### src/rtl/lcd_fb_arbiter.sv
// Single-port frame-buffer arbiter: display scan reads always win the RAM slot,
// writer pixels are buffered in a small FIFO and drained into free slots.
module lcd_fb_arbiter #(
    parameter int ADDR_W     = 19,
    parameter int DATA_W     = 16,
    parameter int FB_WORDS   = 384000,
    parameter int FIFO_DEPTH = 4
) (
    input  logic              lcd_clk,
    input  logic              rst_n,
    input  logic              disp_req,
    input  logic [ADDR_W-1:0] disp_addr,
    output logic [DATA_W-1:0] disp_data,
    output logic              disp_valid,
    input  logic              wr_valid,
    input  logic [ADDR_W-1:0] wr_addr,
    input  logic [DATA_W-1:0] wr_data,
    output logic              wr_ready,
    output logic              ram_en,
    output logic              ram_we,
    output logic [ADDR_W-1:0] ram_addr,
    output logic [DATA_W-1:0] ram_wdata,
    input  logic [DATA_W-1:0] ram_rdata,
    output logic              fifo_empty,
    output logic              wr_err
);
    localparam int              PTR_W   = $clog2(FIFO_DEPTH);
    localparam logic [ADDR_W:0] FB_LIM  = (ADDR_W+1)'(FB_WORDS);
    localparam logic [PTR_W:0]  DEPTH_C = (PTR_W+1)'(FIFO_DEPTH);

    logic [ADDR_W-1:0] fifo_addr [FIFO_DEPTH];
    logic [DATA_W-1:0] fifo_data [FIFO_DEPTH];
    logic [PTR_W-1:0]  wr_ptr, rd_ptr;
    logic [PTR_W:0]    count, count_next;
    logic              push, pop, rd_slot, disp_in_range, head_in_range;
    logic              req_p1, req_p2, rd_p1, rd_p2;

    assign disp_in_range = {1'b0, disp_addr} < FB_LIM;
    assign head_in_range = {1'b0, fifo_addr[rd_ptr]} < FB_LIM;
    // An out-of-range display request needs no RAM read, so it leaves the slot free.
    assign rd_slot    = disp_req & disp_in_range;
    assign pop        = !rd_slot && (count != '0);
    assign push       = wr_valid & wr_ready;
    assign fifo_empty = (count == '0);

    always_comb begin
        count_next = count;
        case ({push, pop})
            2'b10:   count_next = count + 1'b1;
            2'b01:   count_next = count - 1'b1;
            default: count_next = count;
        endcase
    end

    always_ff @(posedge lcd_clk) begin
        if (push) begin
            fifo_addr[wr_ptr] <= wr_addr;
            fifo_data[wr_ptr] <= wr_data;
        end
    end

    always_ff @(posedge lcd_clk or negedge rst_n) begin
        if (!rst_n) begin
            wr_ptr     <= '0;
            rd_ptr     <= '0;
            count      <= '0;
            wr_ready   <= 1'b0;
            ram_en     <= 1'b0;
            ram_we     <= 1'b0;
            ram_addr   <= '0;
            ram_wdata  <= '0;
            wr_err     <= 1'b0;
            req_p1     <= 1'b0;
            req_p2     <= 1'b0;
            rd_p1      <= 1'b0;
            rd_p2      <= 1'b0;
            disp_valid <= 1'b0;
            disp_data  <= '0;
        end else begin
            count    <= count_next;
            wr_ready <= count_next < DEPTH_C;
            if (push) wr_ptr <= wr_ptr + 1'b1;
            if (pop)  rd_ptr <= rd_ptr + 1'b1;

            ram_en <= rd_slot | (pop & head_in_range);
            ram_we <= pop & head_in_range;
            if (rd_slot) begin
                ram_addr <= disp_addr;
            end else if (pop && head_in_range) begin
                ram_addr  <= fifo_addr[rd_ptr];
                ram_wdata <= fifo_data[rd_ptr];
            end
            if (pop && !head_in_range) wr_err <= 1'b1;

            // Read return pipeline: command stage, RAM data stage, output register.
            req_p1     <= disp_req;
            rd_p1      <= rd_slot;
            req_p2     <= req_p1;
            rd_p2      <= rd_p1;
            disp_valid <= req_p2;
            if (req_p2) disp_data <= rd_p2 ? ram_rdata : '0;
        end
    end
endmodule
### config.mk
export PLATFORM = ihp-sg13g2
export DESIGN_NAME = lcd_fb_arbiter
export DESIGN_NICKNAME = d
export VERILOG_FILES = /design/src/rtl/lcd_fb_arbiter.sv
export SDC_FILE = /design/constraint.sdc
export NUM_CORES = 1
export LEC_CHECK = 0
export BUFFER_PORTS_ARGS = -buffer_cell sg13g2_buf_2
export CORE_MARGIN = 25
export CORE_UTILIZATION = 25
export DETAILED_ROUTE_END_ITERATION = 7
export GPL_TIMING_DRIVEN = 1
export MAX_ROUTING_LAYER = Metal4
export SYNTH_ARGS = -nofsm -noshare
export SYNTH_HDL_FRONTEND = slang
export SYNTH_SLANG_ARGS = --single-unit
### constraint.sdc
create_clock -name lcd_clk -period 1.6 [get_ports lcd_clk]
set_input_delay 0.16 -clock lcd_clk [delete_from_list [all_inputs] [get_ports lcd_clk]]
set_output_delay 0.16 -clock lcd_clk [all_outputs]
set_load 0.1 [all_outputs]
### After elaboration in Yosys (flattened, before gate mapping)

Memories as Yosys holds them, arrays and structs flattened. A register that Yosys moved wholly into a read port is not among the register bits.
Cells that the tools add are included.

| word-level totals | value |
|---|---|
| register bits after elaboration | 51 |
| memory bits (writable) | 140 |
| bits of input ports | 74 |
| output and inout bits | 57 |
| word-level logic and storage cells | 46 |
| memories kept | 2 |

| cells by class | value |
|---|---|
| $add $sub $neg | 4 |
| order comparisons | 3 |
| equality and inequality tests | 2 |
| muxes and demuxes | 6 |
| bitwise logic cells | 5 |
| reduce and logical (&&, ||, !) cells | 10 |

Memory list:

| memory | words | width | read ports | clocked after Yosys merged registers in | wr ports | line | RTL |
|---|---|---|---|---|---|---|---|
| fifo_addr | 4 | 19 | 1 | 0 | 1 | 31 | `logic [ADDR_W-1:0] fifo_addr [FIFO_DEPTH];` |
| fifo_data | 4 | 16 | 1 | 1 | 1 | 32 | `logic [DATA_W-1:0] fifo_data [FIFO_DEPTH];` |

Operators with widths:

| operator | number |
|---|---|
| less-than comparator 19 bit, second input constant | 2 |
| two-way mux 19 bit | 2 |
| two-way mux 16 bit | 1 |
| one-hot mux 3 bit (2 select lines) | 1 |
| adder 2 x 1 -> 2 bit, second input constant | 2 |
| adder 3 x 1 -> 3 bit, second input constant | 1 |
| AND 1 bit | 3 |
| logical AND 1 bit | 3 |
| logical NOT 1 bit | 3 |
| logical NOT 3 bit | 1 |
| less-than comparator 3 bit, second input constant | 1 |
| nonzero test 3 bit | 1 |
| subtractor 3 x 1 -> 3 bit, second input constant | 1 |
| == test 2 x 1 -> 1 bit, second input constant | 1 |
| == test 2 bit, second input constant | 1 |
| two-way mux 1 bit | 2 |
| AND reduction 2 bit | 1 |
| nonzero test 2 bit | 1 |
| NOT 1 bit | 1 |
| bitwise OR 1 bit | 1 |

### Depth between registers and ports, before layout

Gate-level depths: netlist of run 1.

| logic depth | value |
|---|---|
| word-level depth | 7 |
| depth in mapped cells | 9 |
| mapped depth without buffers | 7 |

### Worst setup path before layout of run 1

Ideal clock, no wire load.

| timing path | value |
|---|---|
| path kind | register to register |
| start | register count[0] |
| end | register ram_wdata[0], read port of fifo_data |
| setup time | 126 ps |
| arrival time | 2015 ps |
| required time | 1474 ps |
| slack | -541 ps |
| stages on the path, launching flop included | 10 |
| buffers on the path | 5 |
| clock period less this slack | 2141 ps |
| cells stage by stage | dfrbpq_1 > buf_4 > nor3_1 > a221oi_1 > buf_4 > nand3_1 > buf_8 > buf_16 > buf_16 > mux2_1 |

| on the way | value |
|---|---|
| cells in the longest elaborated chain, start to end | 4 |

Ends and longest elaborated chain:

| item | line | RTL |
|---|---|---|
| start: declaration | 34 | `logic [PTR_W:0] count, count_next;` |
| start signal: assignment | 80 | `count <= count_next;` |
| nonzero test 3 bit | 42 | `assign pop = !rd_slot && (count != '0);` |
| logical AND 1 bit | 42 |  |
| logical AND 1 bit | 89 | `end else if (pop && head_in_range) begin` |
| AND reduction 2 bit (no source line) | -- |  |
| end: declaration | 22 | `output logic [DATA_W-1:0] ram_wdata,` |

Every way passes these cells.
A chain may end at the register's enable or synchronous reset.

### Worst setup path in the final report of run 1

| timing path | value |
|---|---|
| start | register rd_ptr[0] |
| end | register ram_wdata[1], read port of fifo_data |

| on the way | value |
|---|---|
| cells in the longest elaborated chain, start to end | 4 |

Ends and longest elaborated chain:

| item | line | RTL |
|---|---|---|
| start: declaration | 33 | `logic [PTR_W-1:0] wr_ptr, rd_ptr;` |
| start signal: assignment | 83 | `if (pop) rd_ptr <= rd_ptr + 1'b1;` |
| memory (4 x 19 bit) | -- |  |
| less-than comparator 19 bit | 39 | `assign head_in_range = {1'b0, fifo_addr[rd_ptr]} < FB_LIM;` |
| logical AND 1 bit | 89 |  |
| AND reduction 2 bit (no source line) | -- |  |

Parallel ways exist; a longest one is shown, timed or not.

==> results of run 1 <==
==> tightest hold or removal path: cells and delay by family <==
family / cells / cell delay, ns
AOI/OAI and AO/OA: 1 / 0.04
buffers and inverters: 1 / 0.06
and+or+nand+nor: 1 / 0.04
==> sequential cells by signal (all words and copies together), names as in the netlist <==
| register | count |
|---|---|
| wr_ready | 1 |
| req_p1 | 1 |
| wr_ptr | 2 |
| fifo_addr | 76 |
| req_p2 | 1 |
| ram_addr | 19 |
| count | 3 |
| ram_en | 1 |
| rd_p1 | 1 |
| disp_valid | 1 |
| ram_we | 1 |
| fifo_data | 64 |
| rd_p2 | 1 |
| wr_err | 1 |
| rd_ptr | 2 |
| disp_data | 16 |
| ram_wdata | 16 |
==> logic make-up (layout without fill, tap and decap cells) <==
kind of cell / Yosys count / count (layout)
flops: 207 / 207
buf+inv: 63 / 268
mux: 206 / 206
simple gates: 88 / 88
other cells: 1 / 140
compound gates: 27 / 27
xor+xnor: 7 / 7
==> per-layer routing <==
metal   track usage [%]  up-vias
Metal1                -     2905
Metal5                -        -
Metal4                0        0
Metal2             10.8     2377
Metal3             7.44       25
==> per-stage QoR <==
stage | area, µm² | util (%) | setup TNS [ns] | worst slack (ns)
after floorplan | 17400 | - | -0.0675 | -0.00844
after global placement | 18700 | 28.9 | 0 | 0.0811
after detailed placement | 18700 | 28.9 | 0 | 0.109
after CTS | 20200 | 31.3 | 0 | 0.0947
after global routing | 20200 | 31.3 | 0 | 0.0116
final | 20200 | 31.3 | 0 | 0.132
==> final timing paths <==
check	startpoint	to	slack [ns]	depth (start not counted)
max in group asynchronous	rst_n	disp_data[14]	0.96	3
setup / recovery	rd_ptr[0]	ram_wdata[1]	0.13	8
hold / removal	ram_rdata[0]	disp_data[0]	0.04	3
hold reg to reg	req_p1	req_p2	0.19	0
setup reg to reg	rd_ptr[0]	ram_wdata[1]	0.13	8
min in group asynchronous	rst_n	ram_wdata[4]	0.16	1
==> what timing repair did <==
action                                  CTS  global route
gates resized for setup                   0             2
hold buffers                              9             1
endpoints found under the setup margin    0             2
endpoints found under the hold margin     9             1
==> power by group through the flow <==
stage	logic, mW	registers [mW]	clock network [mW]
finish	7.30	11.2	4.28
global route	7.79	11.4	4.56
CTS	7.41	11.2	4.36
detailed placement	7.37	11.3	0
global placement	7.29	11.3	0
floorplan	4.48	12.6	0
==> placed cells by master, fill, tap and decap left out, drive strengths merged, types with 3 or more instances in the layout <==
cell type and instances:
mux4 35, xnor2 6, nor3 3, tiehi 140, buf 235, dfrbpq 207
nand2b 11, mux2 171, o21ai 18, dlygate4sd3 10, nor2 7, a21oi 3
inv 23, nand3 41, nand2 18
==> final cells by class <==
type,instances,share of cell area [%]
clock buffer,33,6.86
timing repair buffer,212,9.83
multi-input combinational,328,27.6
sequential,207,50.1
clock inverter,1,0.0269
tie,140,5.02
inverter,22,0.592
==> impl_metrics.env, run 1 <==
export IMPL_outcome="complete, no violations"
export IMPL_drt_drc_violations_left=0
export IMPL_critPathTopFamily="buffers and inverters"
export IMPL_finalClockSkew_ns=0.00690
export IMPL_synth_top_cells_by_count="dfrbpq_1 (207), mux2_1 (171), nand3_1 (41), mux4_1 (35), buf_1 (23)"
export IMPL_dpl_cell_count=899
export IMPL_floorplan_die_area_um2=93500
export IMPL_ys_ff_latch=207
export IMPL_cts_root_buffer_cell="buf_8"
export IMPL_vdd_ir_drop_max_mv=10.3
export IMPL_tightest_hold_check_type="primary input to register"
export IMPL_post_drt_via_cell_ratio=5.63
export IMPL_peak_clock_frequency_supported_by_timing_mhz=681
export IMPL_flow_area_growth_from_synthesis_pct=23.7
export IMPL_finalSetupViolations=0
export IMPL_drv_fanout=0
export IMPL_floorplan_core_area_um2=64600
export IMPL_cts_tree="built"
export IMPL_clk_pin_slew_worst_paths_ns=0.03
export IMPL_worst_path_most_repeated_cell="nand3_1"
export IMPL_finalPower_mw=22.8
export IMPL_total_leakage_power_nw=2910
export IMPL_chipWidth_um=306
export IMPL_track_usage_pct=6.19
export IMPL_violation_count_after_the_first_detailed_routing_iteration=146
export IMPL_timing_worst_setup_path_type="register to register"
export IMPL_route_final_wire_length_mm=32.3
export IMPL_drt_metal2_wl_mm=17.5
export IMPL_worst_path_buf_inv=3
export IMPL_grt_pass1_vias=5986
export IMPL_fin_crit_sh_pct=91.7
export IMPL_dr_wl_metal3_mm=14.6
export IMPL_synthesis_area_um2=16400
export IMPL_sequentialPowerShare_pct=49.2
export IMPL_yosysWarnings=1
export IMPL_critical_path_arrival_ns=1.65
export IMPL_synthesized_area_fraction_occupied_by_and_or_nand_nor_cells_pct=4.68
export IMPL_dominant_combinational_cell_family_by_area_after_synthesis="multiplexers"
export IMPL_grt_start_max_net_pins=9
export IMPL_synth_area_mux_share_pct=27.1
export IMPL_cts_htree_levels=2
export IMPL_seqCellArea_um2=10100
export IMPL_synth_seq_area_share_pct=62.0
export IMPL_cap_violations=0
export IMPL_switching_power_mw=6.16
export IMPL_netlist_top_cells_area="dfrbpq_1 (62%), mux2_1 (19%), mux4_1 (8.2%)"
export IMPL_floorplan_tapcells=0
export IMPL_initial_antenna_violation_count=0
export IMPL_detailed_place_hpwl_mm=25.2
export IMPL_worstPathCellList="buf_8, mux4_1, nand3_1, a21o_1, nand3_1, buf_4, buf_1, mux2_1"
export IMPL_slew_headroom_pct=82.1
export IMPL_sink_count=207
export IMPL_grt_first_pass_wirelength_mm=47.1
export IMPL_io_pins=131
export IMPL_placementRows=67
export IMPL_initial_core_utilization_pct=25.3
export IMPL_antenna_diode_count=0
export IMPL_power_density_cell_area_nw_per_um2=1130
export IMPL_crit_slowest_cell="mux4_1"
export IMPL_layout_filler_cells=4081
export IMPL_globalRouteOverflowTotal=0
export IMPL_nets=1016
export IMPL_power_share_clock_pct=18.8
export IMPL_worstSetupStartpointType="register"
export IMPL_final_hold_violation_count=0
export IMPL_yosys_top_cell_area_share_pct=62.0
export IMPL_clk_latency_ns=0.30
export IMPL_setup_repair_after_global_routing_missed_its_margin="no"
export IMPL_power_switching_share_pct=27.0
export IMPL_detailed_routed_wire_length_on_metal4_um=102
export IMPL_comb_power_share_pct=32.1
export IMPL_num_vias=5307
export IMPL_critical_path_max_fanout=8
export IMPL_floorplan_die_height_um=306
export IMPL_netlist_instances=599
export IMPL_postSynth_topFlopCell="dfrbpq_1"
export IMPL_crit_path_end_kind="register"
export IMPL_cp_required_ns=1.78
export IMPL_yosys_cell_types_count=27
export IMPL_clk_path_buf_depth=3
export IMPL_p_int_mw=16.6
export IMPL_crit_path_max_incr_delay_ns=0.22
export IMPL_gpl_congestion=0.629
export IMPL_topRoutingLayerUsed="Metal4"
export IMPL_place_port_buffers=130
export IMPL_yosysTopAreaCell="dfrbpq_1"
export IMPL_yosys_area_share_xor_xnor_pct=0.621
export IMPL_wl_per_cell_um=34.2
export IMPL_worst_hold_slack_ns=0.0362
export IMPL_clock_buffers_created_by_tritoncts=31
export IMPL_multi_input_comb_area_um2=5580
export IMPL_post_synth_cell_area_avg_um2=27.3
export IMPL_cts_setup_buffers=0
export IMPL_drtPass1Iterations=4
export IMPL_route_antenna_remaining_nets=0
export IMPL_tightest_slew_ns=0.449
export IMPL_finalNonFillerCells=943
export IMPL_final_max_slew_violation_count=0
export IMPL_yosysMostFrequentCell="dfrbpq_1"
export IMPL_post_route_cells_drive_above_1_share_pct=20.6
export IMPL_finalCriticalPeriod_ns=1.47
export IMPL_synth_compound_area_share_pct=1.63
(Power assumes the default switching activity.)
==> run 2: changes to the inputs <==
CORE_ASPECT_RATIO = 1.75   (was not set)
==> run 2 against run 1 <==
  * Sequential cell count is the same
  * Wire length is 3.8% lower
  * Largest power group unchanged
  * Combinational power is essentially flat
  * Setup slack lost 0.027 ns
  * Highest routed layer unchanged
  * Clock power up 5.1%
==> impl_metrics.env, run 2 (synthesis results as in run 1) <==
export IMPL_sink_count=207
export IMPL_multi_input_comb_area_um2=5580
export IMPL_floorplan_tapcells=0
export IMPL_stdcell_area_um2=20200
export IMPL_totalNegativeSetupSlack_ns=0
export IMPL_p_int_mw=16.9
export IMPL_most_common_cell_after_layout_fill_and_taps_aside="dfrbpq_1"
export IMPL_route_antenna_remaining_nets=0
export IMPL_post_drt_via_cell_ratio=5.65
export IMPL_worstPathCellList="buf_2, buf_2, buf_1, mux4_1, nand2b_1, nand3_1"
export IMPL_clk_latency_ns=0.25
export IMPL_outcome="complete, no violations"
export IMPL_largest_registers="fifo_addr: 76 flops, fifo_data: 64 flops, ram_addr: 19 flops"
export IMPL_seqCellArea_um2=10100
export IMPL_finalSetupViolations=0
export IMPL_place_ws_ns=0.0241
export IMPL_tightest_slew_ns=0.419
export IMPL_layout_filler_cells=4123
export IMPL_crit_slowest_cell="buf_1"
export IMPL_place_port_buffers=130
export IMPL_min_delay_worst_endpoint="disp_data[15]"
export IMPL_wl_per_cell_um=33.2
export IMPL_final_hold_violation_count=0
export IMPL_post_route_cells_drive_above_1_share_pct=20.6
export IMPL_sequentialPowerShare_pct=48.7
export IMPL_worst_hold_path_num_cells=3
export IMPL_worst_r2r_startpoint="rd_ptr[0]"
export IMPL_crit_path_max_incr_delay_ns=0.38
export IMPL_utilization_after_layout_pct=31.2
export IMPL_timing_worst_setup_path_type="register to register"
export IMPL_peak_clock_frequency_supported_by_timing_mhz=669
export IMPL_grt_pass1_vias=6028
export IMPL_cp_required_ns=1.72
export IMPL_finalNonFillerCells=934
export IMPL_worstReg2RegEnd="ram_addr[4]"
export IMPL_power_switching_share_pct=26.6
export IMPL_hold_path_startpoint="ram_rdata[15]"
export IMPL_critPathTopFamily="buffers and inverters"
export IMPL_switching_power_mw=6.12
export IMPL_worst_path_most_repeated_cell="buf_2"
export IMPL_highest_count_cells_in_the_layout_ignoring_fill_and_taps="dfrbpq_1 (207), mux2_1 (171), buf_2 (149)"
export IMPL_critical_path_max_fanout=8
export IMPL_worstRegToRegCells=6
export IMPL_setup_repair_after_global_routing_missed_its_margin="no"
export IMPL_cts_tree="built"
export IMPL_power_density_cell_area_nw_per_um2=1140
export IMPL_cts_root_buffer_cell="buf_16"
export IMPL_power_share_clock_pct=19.6
export IMPL_initial_core_utilization_pct=25.3
export IMPL_drt_drc_violations_left=0
export IMPL_initial_antenna_violation_count=0
export IMPL_tightest_hold_check_type="primary input to register"
export IMPL_clk_path_buf_depth=3
export IMPL_critical_path_arrival_ns=1.62
export IMPL_chipWidth_um=243
export IMPL_flow_area_growth_from_synthesis_pct=23.6
export IMPL_worstSetupStartpointType="register"
export IMPL_worst_path_buf_inv=3
export IMPL_number_of_flip_flops_in_the_largest_register=76
export IMPL_finalPower_mw=23.0
export IMPL_worst_hold_slack_ns=0.0809
export IMPL_nets=1007
export IMPL_clk_pin_slew_worst_paths_ns=0.02
export IMPL_drtPass1Iterations=4
export IMPL_drv_fanout=0
export IMPL_crit_path_end_kind="register"
export IMPL_postLayoutSetupSlackWorst_ns=0.105
export IMPL_slew_headroom_pct=83.3
export IMPL_placementRows=89
export IMPL_place_area_um2=18700
export IMPL_gpl_congestion=0.667
export IMPL_dpl_cell_count=899
export IMPL_comb_power_share_pct=31.8
export IMPL_grt_start_max_net_pins=9
export IMPL_finalClockSkew_ns=0.00507
export IMPL_clock_buffers_created_by_tritoncts=31
export IMPL_r2r_setup_slack_ns=0.11
export IMPL_track_usage_pct=5.98
export IMPL_num_vias=5273
export IMPL_antenna_diode_count=0
export IMPL_regMostFlops="fifo_addr"
export IMPL_vdd_ir_drop_max_mv=23.6
export IMPL_cap_violations=0
export IMPL_grt_first_pass_wirelength_mm=45.7
export IMPL_floorplan_die_area_um2=94500
export IMPL_io_pins=131
export IMPL_floorplan_core_area_um2=64800
export IMPL_floorplan_die_height_um=388
export IMPL_finalCriticalPeriod_ns=1.49
export IMPL_total_leakage_power_nw=2920
export IMPL_globalRouteOverflowTotal=0
export IMPL_route_final_wire_length_mm=31.0
export IMPL_cts_htree_levels=2
export IMPL_detailed_place_hpwl_mm=24.5
export IMPL_violation_count_after_the_first_detailed_routing_iteration=188
export IMPL_final_max_slew_violation_count=0
export IMPL_fin_crit_sh_pct=93.4
## run 2: cell types whose count changed in the layout (fill, tap and decap cells not counted)
cell | before | now
buf_16 | 28 | 33
buf_2 | 154 | 149
buf_1 | 42 | 44
buf_4 | 2 | 5
dlygate4sd3_1 | 10 | 1
buf_8 | 9 | 4
## run 2: metal layers
layer | vias up | wire length, µm | track usage, %
Metal4 | 0 | 78 | 0
Metal3 | 6 | 14200 | 7.00
Metal2 | 2371 | 16700 | 10.7
Metal5 | - | 0 | -
Metal1 | 2896 | - | -
## run 2: power groups by stage
stage                     registers, mW  clock network, mW  logic (mW)
after floorplan                    12.6                  0        4.48
after global placement             11.2                  0        7.27
after detailed placement           11.3                  0        7.35
after CTS                          11.2               4.57        7.37
after global routing               11.4               4.75        7.78
final                              11.2               4.50        7.30
## run 2: what timing repair did
item	4_1_cts	5_1_grt
endpoints found under the hold margin	1	0
setup buffers	0	0
resized for setup	0	5
endpoints found under the setup margin	0	25
hold buffers	1	0
## run 2: how the worst max path moves through the flow
stage | from | to | slack, ns | cells past startpoint
finish | rd_ptr[0] | ram_addr[4] | 0.11 | 6
global route | rd_ptr[0] | ram_addr[3] | 0.008 | 6
CTS | rd_ptr[0] | ram_addr[14] | 0.02 | 8
detailed placement | rd_ptr[0] | ram_addr[14] | 0.02 | 8
global placement | rd_ptr[0] | ram_addr[16] | 0.07 | 8
floorplan | count[0] | ram_wdata[0] | -0.008 | 9
## run 2: worst register-to-register path, stage delays in order (launching register included)
cell      delay [ns]
dfrbpq_1        0.19
buf_2           0.14
buf_2           0.20
buf_1           0.39
mux4_1          0.33
nand2b_1        0.05
nand3_1         0.07
## run 2: layout make-up
| type | count | area share, % |
|---|---|---|
| multi-input cells | 328 | 27.6 |
| repair buffers | 203 | 9.17 |
| clock inverters | 1 | 0.0269 |
| inverters | 22 | 0.593 |
| flip-flops and latches | 207 | 50.2 |
| tie cells | 140 | 5.03 |
| clock buffers | 33 | 7.41 |
==> run 3: changes to the inputs <==
==> constraint.sdc (replaced) <==
create_clock -name lcd_clk -period 1.6 [get_ports lcd_clk]
set_input_delay 0.08 -clock lcd_clk [delete_from_list [all_inputs] [get_ports lcd_clk]]
set_output_delay 0.08 -clock lcd_clk [all_outputs]
set_load 0.1 [all_outputs]
==> run 3 against run 2 <==
  * Final cell count grew 2.7%
  * First-iteration DRC count grew 28%
  * Register-to-register slack is essentially flat
  * Die area is the same
  * Final area grew 2.2%
  * Setup slack gained 0.0063 ns
==> impl_metrics.env, run 3 (synthesis results as in run 1) <==
export IMPL_detailed_place_hpwl_mm=24.4
export IMPL_post_drt_via_cell_ratio=5.69
export IMPL_flow_area_growth_from_synthesis_pct=26.3
export IMPL_worstSetupStartpointType="register"
export IMPL_floorplan_tapcells=0
export IMPL_cp_required_ns=1.73
export IMPL_utilization_after_layout_pct=31.9
export IMPL_drt_metal2_wl_mm=17.0
export IMPL_sink_count=207
export IMPL_cts_htree_levels=2
export IMPL_drtPass1Iterations=4
export IMPL_vdd_ir_drop_max_mv=13.6
export IMPL_grt_start_max_net_pins=9
export IMPL_grt_first_pass_wirelength_mm=47.2
export IMPL_worst_path_buf_inv=3
export IMPL_tightest_hold_check_type="primary input to register"
export IMPL_timing_worst_setup_path_type="register to register"
export IMPL_cap_violations=0
export IMPL_cts_root_buffer_cell="buf_16"
export IMPL_dr_wl_metal3_mm=14.3
export IMPL_finalSetupViolations=0
export IMPL_initial_core_utilization_pct=25.3
export IMPL_cts_tree="built"
export IMPL_largest_registers="fifo_addr: 76 flops, fifo_data: 64 flops, ram_addr: 19 flops"
export IMPL_wl_per_cell_um=33.0
export IMPL_worstPathCellList="buf_8, mux4_1, nand3_1, a21o_1, nand3_1, buf_2, buf_4, mux2_1"
export IMPL_detailed_routed_wire_length_on_metal4_um=404
export IMPL_crit_path_max_incr_delay_ns=0.24
export IMPL_postLayoutSetupSlackWorst_ns=0.111
export IMPL_outcome="complete, no violations"
export IMPL_critPathTopFamily="buffers and inverters"
export IMPL_gpl_congestion=0.671
export IMPL_clk_latency_ns=0.25
export IMPL_initial_antenna_violation_count=0
export IMPL_clk_pin_slew_worst_paths_ns=0.03
export IMPL_clock_buffers_created_by_tritoncts=31
export IMPL_chipWidth_um=243
export IMPL_slew_headroom_pct=84.0
export IMPL_place_port_buffers=130
export IMPL_tightest_slew_ns=0.401
export IMPL_track_usage_pct=6.16
export IMPL_finalNonFillerCells=959
export IMPL_peak_clock_frequency_supported_by_timing_mhz=672
export IMPL_nets=1032
export IMPL_final_hold_violation_count=0
export IMPL_globalRouteOverflowTotal=0
export IMPL_power_density_cell_area_nw_per_um2=1110
export IMPL_antenna_diode_count=0
export IMPL_finalCriticalPeriod_ns=1.49
export IMPL_finalPower_mw=23.0
export IMPL_route_antenna_remaining_nets=0
export IMPL_crit_path_end_kind="register"
export IMPL_floorplan_core_area_um2=64800
export IMPL_drv_fanout=0
export IMPL_clk_path_buf_depth=3
export IMPL_highest_count_cells_in_the_layout_ignoring_fill_and_taps="dfrbpq_1 (207), mux2_1 (171), buf_2 (150)"
export IMPL_io_pins=131
export IMPL_floorplan_die_height_um=388
export IMPL_worst_path_most_repeated_cell="nand3_1"
export IMPL_dpl_cell_count=893
export IMPL_critical_path_max_fanout=8
export IMPL_final_max_slew_violation_count=0
export IMPL_route_final_wire_length_mm=31.7
export IMPL_drt_drc_violations_left=0
export IMPL_grt_pass1_vias=6216
export IMPL_fin_crit_sh_pct=93.0
export IMPL_setup_repair_after_global_routing_missed_its_margin="yes"
export IMPL_placementRows=89
export IMPL_post_route_cells_drive_above_1_share_pct=20.0
export IMPL_total_leakage_power_nw=2910
export IMPL_most_common_cell_after_layout_fill_and_taps_aside="dfrbpq_1"
export IMPL_finalClockSkew_ns=0.00548
export IMPL_num_vias=5456
export IMPL_floorplan_die_area_um2=94500
export IMPL_place_ws_ns=0.0386
export IMPL_crit_slowest_cell="mux4_1"
export IMPL_regMostFlops="fifo_addr"
export IMPL_number_of_flip_flops_in_the_largest_register=76
export IMPL_violation_count_after_the_first_detailed_routing_iteration=241
export IMPL_critical_path_arrival_ns=1.62
run 3: changes by cell type in the layout (fill, tap and decap cells not counted), sizes merged:
cell / before / now
dlygate4sd3: 1 / 32
buf: 235 / 229
run 3: stage by stage:
step	instance area, µm²	hold WS [ns]	setup TNS (ns)
final	20700	0.0351	0
after global routing	20700	0.000139	-0.000114
after CTS	20600	0.00284	0
after detailed placement	18600	0.189	0
after global placement	18600	0.187	0
after floorplan	17400	0.112	-0.0675
run 3: layer usage:
layer	vias up	global-route usage [%]	share of wire, %
Metal5	-	-	0
Metal4	0	0.0919	1.3
Metal3	32	7.17	45
Metal2	2480	11.0	54
Metal1	2944	-	-
run 3: repair_timing:
| action | CTS | global route |
|---|---|---|
| setup buffers | 0 | 0 |
| endpoints found under the hold margin | 31 | 1 |
| hold buffers | 31 | 1 |
| endpoints found under the setup margin | 0 | 35 |
| gates resized for setup | 0 | 3 |
run 3: power breakdown:
group | internal, mW | switching (mW) | total (mW)
sequential | 10.3 | 0.843 | 11.2
combinational | 3.54 | 3.78 | 7.32
clock | 3.00 | 1.52 | 4.52
total | 16.9 | 6.14 | 23.0
run 3: path summary, 6_finish.rpt:
kind                              startpoint            to  slack, ns  cells past startpoint
worst max-delay path               rd_ptr[0]  ram_wdata[3]       0.11                      8
worst min-delay path            disp_addr[3]   ram_addr[3]       0.04                      3
worst max register to register     rd_ptr[0]  ram_wdata[3]       0.11                      8
worst min register to register         rd_p1         rd_p2       0.19                      0
max in group asynchronous              rst_n         rd_p1       1.01                      3
min in group asynchronous              rst_n  disp_data[7]       0.07                      1
run 3: worst min-delay path, stage by stage:
cell and delay (ns):
buf_2 0.06, nand2_1 0.04, nand3_1 0.07
run 3: cell type report:
type                    instances  area [µm²]
fillers                      4073       44100
multi-input cells             328        5580
inverters                      22         120
repair buffers                228        2300
tie cells                     140        1020
clock buffers                  33        1500
flip-flops and latches        207       10100
clock inverters                 1        5.44
